$ cat config.mk
export PLATFORM = asap7
export DESIGN_NAME = jtbubl_sndcomm_flat
export DESIGN_NICKNAME = d
export VERILOG_FILES = /design/src/rtl/jtbubl_sndcomm_if.sv /design/src/rtl/jtbubl_sndcomm.sv /design/src/flat_wrapper.sv
export SDC_FILE = /design/constraint.sdc
export NUM_CORES = 1
export LEC_CHECK = 0
export BUFFER_PORTS_ARGS = -buffer_cell BUFx2_ASAP7_75t_R
export CORE_UTILIZATION = 35
export CORNER = TC
export DETAILED_ROUTE_END_ITERATION = 10
export RECOVER_POWER = 100
export SYNTH_ARGS = -nofsm -noshare
export SYNTH_HDL_FRONTEND = slang
export SYNTH_SLANG_ARGS = --single-unit
export TNS_END_PERCENT = 20
$ cat constraint.sdc
# times in ps, capacitances in fF
create_clock -name clk24 -period 595 [get_ports clk24]
set_clock_uncertainty 20 [all_clocks]
set_input_delay 89.25 -clock clk24 [delete_from_list [all_inputs] [get_ports clk24]]
set_output_delay 89.25 -clock clk24 [all_outputs]
set_load 2 [all_outputs]
$ cat src/rtl/jtbubl_sndcomm_if.sv
// rtl/jtbubl_sndcomm_if.sv - sound-CPU mailbox bus bundle
//
// Groups every non-clock/reset signal of jtbubl_sndcomm.
//   master : drives the block's inputs (sound CPU, main CPU side, timing)
//   slave  : the mailbox block itself
// Signals:
//   cen3        sound CPU clock enable (NMI timing only)
//   snd_rstn    synchronous soft reset, active-low
//   cs/addr     sound CPU select and address [1:0]
//   rd_n/wr_n   sound CPU strobes, active-low
//   cpu_dout    sound CPU write data
//   dout        registered read data back to the sound CPU
//   snd_latch   command byte from the main CPU, snd_stb its write level
//   main_flag   main-side reply-pending flag (status read only)
//   main_latch  reply byte toward the main CPU, main_stb one-cycle pulse
//   snd_flag    command received and not yet read
//   nmi_n       NMI to the sound CPU, active-low
interface jtbubl_sndcomm_if;
  logic       cen3;
  logic       snd_rstn;
  logic       cs;
  logic [1:0] addr;
  logic       rd_n;
  logic       wr_n;
  logic [7:0] cpu_dout;
  logic [7:0] dout;
  logic [7:0] snd_latch;
  logic       snd_stb;
  logic       main_flag;
  logic [7:0] main_latch;
  logic       main_stb;
  logic       snd_flag;
  logic       nmi_n;

  modport master (
    output cen3, snd_rstn, cs, addr, rd_n, wr_n, cpu_dout,
           snd_latch, snd_stb, main_flag,
    input  dout, main_latch, main_stb, snd_flag, nmi_n
  );

  modport slave (
    input  cen3, snd_rstn, cs, addr, rd_n, wr_n, cpu_dout,
           snd_latch, snd_stb, main_flag,
    output dout, main_latch, main_stb, snd_flag, nmi_n
  );
endinterface

$ cat src/rtl/jtbubl_sndcomm.sv
// rtl/jtbubl_sndcomm.sv - sound-CPU end of the main/sound mailbox with timed NMI
//
// Captures the main CPU command byte, flags it to the sound CPU, produces a
// timed NMI when enabled, and exposes a 4-address register window:
//   read  0: command byte (first read cycle clears snd_flag)
//   read  1: {6'h3F, main_flag, snd_flag}
//   read  2/3: FF
//   write 0: reply byte -> main_latch, one-cycle main_stb
//   write 1: NMI enable, write 2: NMI disable, write 3: drop queued NMI
// Ports:
//   clk24  system clock
//   rst    asynchronous active-high reset
//   bus    jtbubl_sndcomm_if.slave, all mailbox/CPU/NMI signals
module jtbubl_sndcomm #(
  parameter int NMI_LEN  = 8,
  parameter int NMI_HOLD = 4
) (
  input  logic                   clk24,
  input  logic                   rst,
  jtbubl_sndcomm_if.slave        bus
);

  localparam logic [7:0] LEN_M1  = 8'(NMI_LEN - 1);
  localparam logic [7:0] HOLD_M1 = 8'(NMI_HOLD - 1);

  typedef enum logic [1:0] {
    ST_IDLE   = 2'd0,
    ST_ASSERT = 2'd1,
    ST_HOLD   = 2'd2
  } nmi_state_t;

  // Mailbox registers
  logic [7:0] rx_q, rx_d;
  logic       snd_flag_q, snd_flag_d;
  logic       nmi_en_q, nmi_en_d;
  logic       nmi_pend_q, nmi_pend_d;
  logic [7:0] dout_q, dout_d;
  logic [7:0] main_latch_q, main_latch_d;
  logic       main_stb_q, main_stb_d;

  // Previous levels for edge detection
  logic       stb_q, stb_d;
  logic       rd_q, rd_d;
  logic       wr_q, wr_d;

  // NMI timer
  nmi_state_t state_q;
  logic [7:0] cnt_q;
  logic       nmi_n_q;

  logic rd_act, wr_act;
  logic stb_edge, rd_evt, wr_evt;
  logic nmi_fire;

  assign rd_act   = bus.cs & ~bus.rd_n;
  assign wr_act   = bus.cs & ~bus.wr_n;
  assign stb_edge = bus.snd_stb & ~stb_q;
  assign rd_evt   = rd_act & ~rd_q;
  assign wr_evt   = wr_act & ~wr_q;
  assign nmi_fire = (state_q == ST_IDLE) & nmi_pend_q & nmi_en_q;

  always_comb begin
    rx_d         = rx_q;
    snd_flag_d   = snd_flag_q;
    nmi_en_d     = nmi_en_q;
    nmi_pend_d   = nmi_pend_q;
    dout_d       = dout_q;
    main_latch_d = main_latch_q;
    main_stb_d   = 1'b0;
    stb_d        = bus.snd_stb;
    rd_d         = rd_act;
    wr_d         = wr_act;

    // Read data follows the bus every cycle the strobe is low; rx_q is the
    // pre-update value, so a command landing this cycle is not yet visible.
    if (rd_act) begin
      case (bus.addr)
        2'd0:    dout_d = rx_q;
        2'd1:    dout_d = {6'h3F, bus.main_flag, snd_flag_q};
        default: dout_d = 8'hFF;
      endcase
    end

    if (rd_evt && bus.addr == 2'd0) snd_flag_d = 1'b0;

    if (wr_evt) begin
      case (bus.addr)
        2'd0: begin
          main_latch_d = bus.cpu_dout;
          main_stb_d   = 1'b1;
        end
        2'd1:    nmi_en_d   = 1'b1;
        2'd2:    nmi_en_d   = 1'b0;
        default: nmi_pend_d = 1'b0;
      endcase
    end

    if (nmi_fire) nmi_pend_d = 1'b0;

    // A new command wins over any clear in the same cycle.
    if (stb_edge) begin
      rx_d       = bus.snd_latch;
      snd_flag_d = 1'b1;
      nmi_pend_d = 1'b1;
    end

    // Soft reset; edge registers primed high so held levels are not edges.
    if (!bus.snd_rstn) begin
      rx_d         = 8'h00;
      snd_flag_d   = 1'b0;
      nmi_en_d     = 1'b0;
      nmi_pend_d   = 1'b0;
      dout_d       = 8'hFF;
      main_latch_d = 8'h00;
      main_stb_d   = 1'b0;
      stb_d        = 1'b1;
      rd_d         = 1'b1;
      wr_d         = 1'b1;
    end
  end

  always_ff @(posedge clk24 or posedge rst) begin
    if (rst) begin
      rx_q         <= 8'h00;
      snd_flag_q   <= 1'b0;
      nmi_en_q     <= 1'b0;
      nmi_pend_q   <= 1'b0;
      dout_q       <= 8'hFF;
      main_latch_q <= 8'h00;
      main_stb_q   <= 1'b0;
      stb_q        <= 1'b1;
      rd_q         <= 1'b1;
      wr_q         <= 1'b1;
    end else begin
      rx_q         <= rx_d;
      snd_flag_q   <= snd_flag_d;
      nmi_en_q     <= nmi_en_d;
      nmi_pend_q   <= nmi_pend_d;
      dout_q       <= dout_d;
      main_latch_q <= main_latch_d;
      main_stb_q   <= main_stb_d;
      stb_q        <= stb_d;
      rd_q         <= rd_d;
      wr_q         <= wr_d;
    end
  end

  // NMI pulse generator. Disabling only gates the IDLE->ASSERT step, so a
  // pulse in flight always completes its low and hold phases.
  always_ff @(posedge clk24 or posedge rst) begin
    if (rst) begin
      state_q <= ST_IDLE;
      cnt_q   <= 8'd0;
      nmi_n_q <= 1'b1;
    end else if (!bus.snd_rstn) begin
      state_q <= ST_IDLE;
      cnt_q   <= 8'd0;
      nmi_n_q <= 1'b1;
    end else begin
      case (state_q)
        ST_IDLE: begin
          if (nmi_fire) begin
            state_q <= ST_ASSERT;
            nmi_n_q <= 1'b0;
            cnt_q   <= LEN_M1;
          end
        end
        ST_ASSERT: begin
          if (bus.cen3) begin
            if (cnt_q == 8'd0) begin
              state_q <= ST_HOLD;
              nmi_n_q <= 1'b1;
              cnt_q   <= HOLD_M1;
            end else begin
              cnt_q <= cnt_q - 8'd1;
            end
          end
        end
        ST_HOLD: begin
          if (bus.cen3) begin
            if (cnt_q == 8'd0) state_q <= ST_IDLE;
            else               cnt_q   <= cnt_q - 8'd1;
          end
        end
        default: begin
          state_q <= ST_IDLE;
          cnt_q   <= 8'd0;
          nmi_n_q <= 1'b1;
        end
      endcase
    end
  end

  assign bus.dout       = dout_q;
  assign bus.main_latch = main_latch_q;
  assign bus.main_stb   = main_stb_q;
  assign bus.snd_flag   = snd_flag_q;
  assign bus.nmi_n      = nmi_n_q;

endmodule

$ cat src/flat_wrapper.sv
// flat-port wrapper written by rule: the top's interface ports become plain ports
module jtbubl_sndcomm_flat 
#(
  parameter int NMI_LEN  = 8,
  parameter int NMI_HOLD = 4
)
  (clk24, rst, bus_cen3, bus_snd_rstn, bus_cs, bus_addr, bus_rd_n, bus_wr_n, bus_cpu_dout, bus_snd_latch, bus_snd_stb, bus_main_flag, bus_dout, bus_main_latch, bus_main_stb, bus_snd_flag, bus_nmi_n);
  jtbubl_sndcomm_if bus_i ();
  input  logic clk24;
  input  logic rst;
  input wire logic [$bits(bus_i.cen3)-1:0] bus_cen3;
  input wire logic [$bits(bus_i.snd_rstn)-1:0] bus_snd_rstn;
  input wire logic [$bits(bus_i.cs)-1:0] bus_cs;
  input wire logic [$bits(bus_i.addr)-1:0] bus_addr;
  input wire logic [$bits(bus_i.rd_n)-1:0] bus_rd_n;
  input wire logic [$bits(bus_i.wr_n)-1:0] bus_wr_n;
  input wire logic [$bits(bus_i.cpu_dout)-1:0] bus_cpu_dout;
  input wire logic [$bits(bus_i.snd_latch)-1:0] bus_snd_latch;
  input wire logic [$bits(bus_i.snd_stb)-1:0] bus_snd_stb;
  input wire logic [$bits(bus_i.main_flag)-1:0] bus_main_flag;
  output wire logic [$bits(bus_i.dout)-1:0] bus_dout;
  output wire logic [$bits(bus_i.main_latch)-1:0] bus_main_latch;
  output wire logic [$bits(bus_i.main_stb)-1:0] bus_main_stb;
  output wire logic [$bits(bus_i.snd_flag)-1:0] bus_snd_flag;
  output wire logic [$bits(bus_i.nmi_n)-1:0] bus_nmi_n;
  assign bus_i.cen3 = bus_cen3;
  assign bus_i.snd_rstn = bus_snd_rstn;
  assign bus_i.cs = bus_cs;
  assign bus_i.addr = bus_addr;
  assign bus_i.rd_n = bus_rd_n;
  assign bus_i.wr_n = bus_wr_n;
  assign bus_i.cpu_dout = bus_cpu_dout;
  assign bus_i.snd_latch = bus_snd_latch;
  assign bus_i.snd_stb = bus_snd_stb;
  assign bus_i.main_flag = bus_main_flag;
  assign bus_dout = bus_i.dout;
  assign bus_main_latch = bus_i.main_latch;
  assign bus_main_stb = bus_i.main_stb;
  assign bus_snd_flag = bus_i.snd_flag;
  assign bus_nmi_n = bus_i.nmi_n;
  jtbubl_sndcomm #(.NMI_LEN(NMI_LEN), .NMI_HOLD(NMI_HOLD)) u_core (.clk24(clk24), .rst(rst), .bus(bus_i));
endmodule
==> results.json, run 1 <==
{
  "outcome": "completed",
  "hold_violations": 0,
  "drive_above_1_share": 0.297,
  "first_pass_iters": 3,
  "dp_hpwl_um": 423,
  "dp_cells": 353,
  "htree_levels": 2,
  "fin_util": 0.442,
  "crit_type": "register to register",
  "period_share": 0.559,
  "setup_violations": 0,
  "reg2reg_slack_ps": 262,
  "crit_required_ps": 615,
  "clock-sinks": 42,
  "multiInputGateArea_um2": 12.1,
  "die_h_um": 11.4,
  "grtUsageTotal": 0.0574,
  "seqCellArea_um2": 15.9,
  "cts_setup_buffers": 0,
  "top_usage_layer": "M2",
  "drtIter0Drc": 91,
  "clk_pin_slew_worst_paths_ps": 40,
  "cts-root-buf": "BUFx2",
  "fin_nets": 319,
  "tightestPinTransition_ps": 198,
  "ios": 46,
  "overflow": 0,
  "setup_slack_ps": 262,
  "cp-end-kind": "register",
  "finalSetupTns_ps": 0,
  "place.port_buffers": 45,
  "worst_hold_startpoint": "bus_cpu_dout[5]",
  "n_fill_cell": 485,
  "ys_warn_count": 1,
  "p_total_uw": 208,
  "min_to": "u_core.bus.main_latch[5]",
  "drt-vias-per-instance": 5.92,
  "wl_um": 573,
  "path_max_fanout": 14,
  "arrival_ps": 352,
  "max_slew_margin": 0.380,
  "routedWlPerCell_um": 1.59,
  "r2r_end": "u_core.cnt_q[3]",
  "rsz0062_at_grt": "no",
  "cts_resized": 0,
  "rows": 34,
  "syn_inst": 205,
  "reg2reg_depth": 5,
  "slowest_delay_ps": 106,
  "cts_tree": "done",
  "drcViolationCount": 0,
  "leakage_nw": 24.3,
  "postPlaceCellArea_um2": 37.4,
  "final_cell_mix": "51 x BUFx2, 48 x INVx1, 42 x DFFASRHQNx1, 42 x TIEHIx1, 18 x AO22x1",
  "worstSkewPairLatency_ps": 57,
  "drv_cap": 0,
  "holdWs_ps": 24.8,
  "slowest_stage": "DFFASRHQNx1",
  "p_per_area_mw_per_mm2": 5480,
  "slew_viol_final": 0,
  "final_common_cell": "BUFx2",
  "n_antenna_cell": 0,
  "die_x_um": 11.4,
  "post_synth.cell_area_avg_um2": 0.150,
  "fin_area_um2": 37.9,
  "post-place-ws_ps": 253,
  "hold_depth": 2,
  "die_area_um2": 129,
  "fp.coreArea_um2": 85.8,
  "r2r-start": "u_core.state_q[0]",
  "fin_crit_ps": 333,
  "final_cells": 361,
  "vias": 2138,
  "start_util": 0.359,
  "grt_pass1_wl_um": 936,
  "fmax_ghz": 3.01,
  "cts_hold_buf": 0,
  "m4_usage": 0.0230,
  "yosys.cell_types.count": 33,
  "globalRoutem2Util": 0.124,
  "min_path_type": "input pin to register",
  "place_congestion": 0.543,
  "start_kind": "register",
  "grt.m3_usage": 0.113,
  "startpoint": "u_core.state_q[0]",
  "ys_seq_area_frac": 0.517,
  "numCtsBuffers": 5,
  "grt_pass1_vias": 2136,
  "peakVddDrop_uv": 1760,
  "grt_max_degree": 24,
  "cts_max_path_buffers": 2,
  "synth-seq-cells": 42,
  "path_cells": "INVx1, OR3x1, AOI21x1, AND3x1, AO221x2",
  "syn_area_um2": 30.8,
  "syn_to_final_growth_pct": 23.2,
  "final_antenna_net_count": 0
}
per-layer routing:
| metal | wire length (um) | part of all wire | vias to the layer above |
|---|---|---|---|
| M1 | - | - | 833 |
| M2 | 228 | 0.40 | 1166 |
| M3 | 268 | 0.47 | 106 |
| M4 | 45 | 0.079 | 33 |
| M5 | 30 | 0.052 | 0 |
| M6 | 0 | 0 | 0 |
| M7 | 0 | 0 | - |
flip-flops by register name, indices dropped and copies added (netlist names), 2 cells and up:
signal and cells:
u_core.bus.dout 8, u_core.bus.main_latch 8, u_core.cnt_q 8, u_core.rx_q 8, u_core.state_q 2
Yosys cell counts (all sizes together):
cell type / count / area [um^2]
INV: 48 / 2.11
DFFASRHQN: 42 / 15.9
AO22: 18 / 2.36
AND3: 15 / 1.34
AND4: 8 / 0.816
OA21: 8 / 0.816
AND2: 7 / 0.671
AO21: 7 / 0.627
AOI21: 7 / 0.816
BUF: 7 / 0.598
AOI22: 6 / 0.875
AO221: 5 / 0.787
NOR2: 5 / 0.437
NAND2: 4 / 0.467
AND5: 3 / 0.525
AO32: 3 / 0.350
OR2: 3 / 0.292
OR3: 3 / 0.262
OA211: 2 / 0.233
OR4: 1 / 0.117
TIEHI: 1 / 0.0437
XNOR2: 1 / 0.160
XOR2: 1 / 0.160
worst max-delay path: cells and delay by family (launching register included):
kind | cells | cell delay, ps
flops | 1 | 106
simple gates | 2 | 83
compound gates | 2 | 71
buf+inv | 1 | 34
logic make-up (layout without fill, tap and decap cells):
kind of cell,count (synthesis),count (layout),share of synthesized area
buffers and inverters,55,102,0.0881
AO/OA/AOI/OAI,56,56,0.223
other,1,42,0.00142
flip-flops,42,42,0.517
AND/OR/NAND/NOR,49,49,0.160
XOR/XNOR,2,2,0.0104
area by class of cell:
| class | count | area share |
|---|---|---|
| tie cells | 42 | 0.0484 |
| clock buffers | 5 | 0.00961 |
| clock inverters | 3 | 0.00654 |
| well taps | 68 | 0.0523 |
| repair buffers | 46 | 0.0884 |
| inverters | 48 | 0.0554 |
| multi-input cells | 107 | 0.319 |
| flip-flops and latches | 42 | 0.420 |
where the power goes:
group	total, mW	switching, mW	internal, mW
Sequential	0.0863	0.0138	0.0725
Combinational	0.0812	0.0398	0.0414
Clock	0.0401	0.0290	0.0111
Total	0.208	0.0826	0.125
worst max-delay path by stage:
stage / endpoint / slack [ps] / cells after the start
floorplan: u_core.bus.dout[0] / 305 / 1
global placement: u_core.cnt_q[3] / 256 / 5
detailed placement: u_core.cnt_q[6] / 253 / 5
CTS: u_core.cnt_q[3] / 265 / 5
global route: u_core.cnt_q[5] / 253 / 5
finish: u_core.cnt_q[3] / 262 / 5
Note: power is estimated with default switching activity, not from simulation.
==> run 2, diff against run 1 <==
--- a/config.mk
+++ b/config.mk
@@ -5,6 +5,7 @@
 export SDC_FILE = /design/constraint.sdc
 export NUM_CORES = 1
 export LEC_CHECK = 0
+export ABC_AREA = 1
 export BUFFER_PORTS_ARGS = -buffer_cell BUFx2_ASAP7_75t_R
 export CORE_UTILIZATION = 35
 export CORNER = TC
==> constraint.sdc (replaced) <==
# times in ps, capacitances in fF
create_clock -name clk24 -period 290 [get_ports clk24]
set_clock_uncertainty 20 [all_clocks]
set_input_delay 43.5 -clock clk24 [delete_from_list [all_inputs] [get_ports clk24]]
set_output_delay 43.5 -clock clk24 [all_outputs]
set_load 2 [all_outputs]
==> results.json, run 2 <==
{
  "synth_top_area_cell": "DFFASRHQNx1",
  "internal-power_uw": 312,
  "ys_warn_count": 1,
  "finalSetupTns_ps": 0,
  "leakage_nw": 30.2,
  "ys.flop_type": "DFFASRHQNx1",
  "cts_max_path_buffers": 2,
  "post_synth.cell_area_avg_um2": 0.145,
  "min_path_type": "input pin to register",
  "fin_area_um2": 44.4,
  "numCtsBuffers": 5,
  "cp_top_family": "simple AND/OR/NAND/NOR gates",
  "fin_nets": 394,
  "place_congestion": 0.532,
  "yosys.cell_types.count": 31,
  "htree_levels": 2,
  "grt_max_degree": 21,
  "rsz0062_at_grt": "no",
  "start_util": 0.361,
  "ys_seq_area_frac": 0.483,
  "start_kind": "register",
  "period_share": 0.962,
  "path_buf_inv": 3,
  "hold_violations": 0,
  "grtUsageTotal": 0.0597,
  "drcViolationCount": 0,
  "syn_to_final_growth_pct": 34.6,
  "path_cells": "INVx2, NAND2x1, NOR2x1, INVx2, NAND3x2, NOR2x2, INVx5, OAI21x1",
  "grt_pass1_wl_um": 1050,
  "slew_viol_final": 0,
  "final_common_cell": "BUFx2",
  "slowest_delay_ps": 85,
  "final_cell_mix": "92 x BUFx2, 48 x INVx1, 42 x DFFASRHQNx1, 42 x TIEHIx1, 20 x NAND2x1",
  "tightestPinTransition_ps": 129,
  "drtIter0Drc": 69,
  "syn_area_um2": 33.0,
  "die_area_um2": 137,
  "cp-end-kind": "register",
  "ios": 46,
  "place.port_buffers": 45,
  "routedWlPerCell_um": 1.44,
  "outcome": "completed",
  "fp.coreArea_um2": 91.3,
  "die_h_um": 11.7,
  "fin_util": 0.486,
  "globalRoutem2Util": 0.131,
  "m4_usage": 0.0197,
  "synth_common_cells": "48 x INVx1, 42 x DFFASRHQNx1, 20 x NAND2x1, 19 x OAI21x1, 18 x AO22x1",
  "postPlaceCellArea_um2": 40.9,
  "arrival_ps": 296,
  "grt.m3_usage": 0.121,
  "synth.most_common_cell": "INVx1",
  "p_sw_frac": 0.451,
  "cts-root-buf": "BUFx2",
  "dp_hpwl_um": 497,
  "drt-vias-per-instance": 5.49,
  "top_usage_layer": "M2",
  "n_antenna_cell": 0,
  "cp_common_cell": "INVx2",
  "overflow": 0,
  "syn_inst": 227,
  "vias": 2405,
  "clock_power_share": 0.165,
  "max_slew_margin": 0.598,
  "p_total_uw": 568,
  "die_x_um": 11.7,
  "synth-seq-cells": 42,
  "peakVddDrop_uv": 3590,
  "p_switching_uw": 256,
  "p_per_area_mw_per_mm2": 12800,
  "cts_tree": "done",
  "seq_power_share": 0.304,
  "synth_top_area_share": 0.483,
  "fin_crit_ps": 279,
  "first_pass_iters": 2,
  "grt_pass1_vias": 2336,
  "clk_pin_slew_worst_paths_ps": 41,
  "rows": 35,
  "setup_violations": 0,
  "drv_cap": 0,
  "p_comb_frac": 0.532,
  "crit_type": "register to register",
  "slowest_stage": "DFFASRHQNx1",
  "worstSkewPairLatency_ps": 55,
  "crit_required_ps": 307,
  "drive_above_1_share": 0.356,
  "netlist_top_cells_area": "DFFASRHQNx1 48%, AO22x1 7.2%, OAI21x1 6.7%, INVx1 6.4%, NAND2x1 5.3%",
  "async_reset_ff_frac": 1.00,
  "clock-sinks": 42,
  "final_antenna_net_count": 0,
  "path_max_fanout": 6,
  "fmax_ghz": 3.58,
  "wl_um": 632
}
-- run 2: cell count changes in the layout (fill, tap and decap cells not counted), sizes merged, moves of 4 or more --
cell,change
AO221,-5
AOI21,-4
OA21,-4
AO21,+6
NOR2,+10
OAI21,+19
AND4,-8
AND3,-10
NAND2,+20
BUF,+52
-- run 2: power by group through the flow --
stage / clock network (mW) / logic [mW] / registers, mW
CTS: 0.0951 / 0.298 / 0.174
finish: 0.0934 / 0.302 / 0.172
floorplan: 0 / 0.229 / 0.183
global placement: 0 / 0.290 / 0.178
detailed placement: 0 / 0.290 / 0.179
global route: 0.0999 / 0.318 / 0.174
-- run 2: final timing paths --
path | from | to | slack [ps] | depth (start not counted)
worst max-delay path | u_core.state_q[0] | u_core.cnt_q[6] | 11 | 8
worst min-delay path | bus_wr_n | u_core.wr_q | 4 | 4
worst max register to register | u_core.state_q[0] | u_core.cnt_q[6] | 11 | 8
worst min register to register | u_core.rx_q[5] | u_core.bus.dout[5] | 36 | 1
max in group asynchronous | rst | u_core.bus.dout[2] | 86 | 5
min in group asynchronous | rst | u_core.cnt_q[6] | 25 | 4
-- run 2: worst reg2reg max path: stages, from the launching register on --
cell and delay (ps):
DFFASRHQNx1 85, INVx2 16, NAND2x1 24, NOR2x1 25, INVx2 17, NAND3x2 21
NOR2x2 25, INVx5 15, OAI21x1 15
-- run 2: metal layers --
layer  share of wire  routed length (um)  up-vias
M1                 -                   -      966
M2              0.41                 256     1305
M3              0.48                 302      113
M4             0.074                  47       21
M5             0.041                  26        0
M6                 0                   0        0
M7                 0                   0        -
-- run 2: cell type report --
class / count / area [um^2]
Timing Repair Buffer: 96 / 7.14
Sequential cell: 42 / 15.9
Tap cell: 70 / 2.04
Clock inverter: 1 / 0.102
Inverter: 53 / 2.48
Fill cell: 489 / 47.0
Clock buffer: 7 / 0.642
Multi-Input combinational cell: 127 / 14.2
Tie cell: 42 / 1.84
-- run 2: kinds of logic (layout without fill, tap and decap cells) --
| group | count (synthesis) | in the layout | share of synthesized area |
|---|---|---|---|
| buffers and inverters | 57 | 157 | 0.0849 |
| DFF | 42 | 42 | 0.483 |
| other | 1 | 42 | 0.00133 |
| and+or+nand+nor | 60 | 60 | 0.188 |
| AOI/OAI and AO/OA | 65 | 65 | 0.234 |
| xor gates and xnor gates | 2 | 2 | 0.00973 |
-- run 2: per-stage QoR --
| step | std cells | setup slack [ps] | hold slack [ps] |
|---|---|---|---|
| CTS | 431 | 2.81 | 0.308 |
| detailed placement | 391 | 6.47 | 37.6 |
| global placement | 391 | 13.0 | 36.4 |
| finish | 438 | 11.0 | 3.70 |
| floorplan | 268 | 9.17 | 30.7 |
| global route | 438 | 1.13 | 1.45 |
-- run 2: timing repair --
item                       CTS  global route
setup endpoints to repair    0             6
setup buffers                0             1
hold buffers                32             6
hold endpoints to repair    30             6
gates resized for setup      0             2
==> run 3, diff against run 2 <==
--- a/config.mk
+++ b/config.mk
@@ -5,7 +5,6 @@
 export SDC_FILE = /design/constraint.sdc
 export NUM_CORES = 1
 export LEC_CHECK = 0
-export ABC_AREA = 1
 export BUFFER_PORTS_ARGS = -buffer_cell BUFx2_ASAP7_75t_R
 export CORE_UTILIZATION = 35
 export CORNER = TC
==> results.json, run 3 (synthesis gave the netlist of run 1 again) <==
{
  "outcome": "completed",
  "drv_cap": 0,
  "max_slew_margin": 0.480,
  "die_area_um2": 129,
  "drcViolationCount": 0,
  "leakage_nw": 28.7,
  "dp_hpwl_um": 440,
  "first_pass_iters": 3,
  "final_common_cell": "BUFx2",
  "place.port_buffers": 45,
  "arrival_ps": 303,
  "fin_util": 0.490,
  "drive_above_1_share": 0.400,
  "n_fill_cell": 486,
  "crit_required_ps": 314,
  "die_x_um": 11.4,
  "rsz0062_at_grt": "no",
  "final_antenna_net_count": 0,
  "wl_um": 613,
  "overflow": 0,
  "p_sw_frac": 0.379,
  "seqCellArea_um2": 15.9,
  "die_h_um": 11.4,
  "peakVddDrop_uv": 3260,
  "clk_pin_slew_worst_paths_ps": 41,
  "seq_power_share": 0.356,
  "min_path_type": "input pin to register",
  "start_util": 0.359,
  "fp.coreArea_um2": 85.8,
  "hold_violations": 0,
  "vias": 2374,
  "ios": 46,
  "cp_top_family": "simple AND/OR/NAND/NOR gates",
  "grt_max_degree": 34,
  "grtUsageTotal": 0.0621,
  "fin_crit_ps": 280,
  "place_congestion": 0.523,
  "final_cell_mix": "97 x BUFx2, 48 x INVx1, 42 x DFFASRHQNx1, 42 x TIEHIx1, 18 x AO22x1",
  "finalSetupTns_ps": 0,
  "grt_pass1_vias": 2388,
  "reg2reg_slack_ps": 10,
  "p_switching_uw": 176,
  "fmax_ghz": 3.57,
  "cp-end-kind": "register",
  "drt-vias-per-instance": 5.75,
  "slowest_stage": "DFFASRHQNx1",
  "path_buf_inv": 0,
  "htree_levels": 2,
  "n_antenna_cell": 0,
  "start_kind": "register",
  "slew_viol_final": 0,
  "path_max_fanout": 7,
  "drtIter0Drc": 49,
  "cts_max_path_buffers": 2,
  "setup_violations": 0,
  "cts-root-buf": "BUFx2",
  "p_comb_frac": 0.438,
  "period_share": 0.965,
  "multiInputGateArea_um2": 12.2,
  "path_cells": "AND5x2, NAND2x2, AO21x2, AND3x1, AO221x2",
  "numCtsBuffers": 5,
  "slowest_delay_ps": 78,
  "worstSkewPairLatency_ps": 56,
  "fin_nets": 371,
  "crit_type": "register to register",
  "internal-power_uw": 289,
  "clock-sinks": 42,
  "p_per_area_mw_per_mm2": 11100,
  "routedWlPerCell_um": 1.48,
  "cts_tree": "done",
  "clock_power_share": 0.206,
  "syn_to_final_growth_pct": 36.5,
  "tightestPinTransition_ps": 166,
  "grt_pass1_wl_um": 1010,
  "rows": 34
}
[run 3: power by group through the flow]
stage	Clock [mW]	Sequential (mW)	Combinational (mW)
floorplan	0	0.172	0.153
global placement	0	0.171	0.190
detailed placement	0	0.171	0.192
CTS	0.0986	0.166	0.201
global route	0.103	0.167	0.213
finish	0.0960	0.166	0.204
[run 3: worst min-delay path: stages]
cell    delay [ps]
BUFx2           19
OA21x2          17
OA21x2          22
[run 3: path summary, 6_finish.rpt]
kind                                           end  cells after the start                from
worst max-delay path               u_core.cnt_q[3]                      5     u_core.cnt_q[4]
worst min-delay path               u_core.nmi_en_q                      3         bus_addr[0]
worst max register to register     u_core.cnt_q[3]                      5     u_core.cnt_q[4]
worst min register to register  u_core.bus.dout[5]                      1  u_core.bus.dout[5]
max in group asynchronous              u_core.wr_q                      6                 rst
min in group asynchronous          u_core.cnt_q[7]                      5                 rst
[run 3: layer usage]
| metal | vias to the layer above | wire length, um | GRT usage |
|---|---|---|---|
| M1 | 939 | - | - |
| M2 | 1306 | 237 | 0.131 |
| M3 | 96 | 300 | 0.125 |
| M4 | 33 | 43 | 0.0224 |
| M5 | 0 | 33 | 0.0252 |
| M6 | 0 | 0 | 0 |
| M7 | - | 0 | 0 |
[run 3: what timing repair did]
item	in CTS	in global routing
endpoints found under the hold margin	30	5
resized for setup	0	1
setup buffers	0	1
hold buffers	41	1
endpoints found under the setup margin	0	6
[run 3: metrics by stage]
step	hold slack, ps	power [mW]	setup slack (ps)	area, um^2	std cells
floorplan	30.2	0.325	22.6	32.6	246
global placement	34.6	0.361	14.2	38.2	361
detailed placement	35.1	0.363	10.2	38.2	361
CTS	0.646	0.466	2.40	41.9	410
global route	0.175	0.483	0.588	42.0	413
finish	4.19	0.465	10.3	42.0	413
[run 3: layout make-up]
| cell class | instances | share of cell area |
|---|---|---|
| sequential | 42 | 0.379 |
| multi-input combinational | 108 | 0.291 |
| timing repair buffer | 97 | 0.171 |
| inverter | 48 | 0.0499 |
| tap | 68 | 0.0472 |
| tie | 42 | 0.0437 |
| clock buffer | 6 | 0.0135 |
| clock inverter | 2 | 0.00451 |
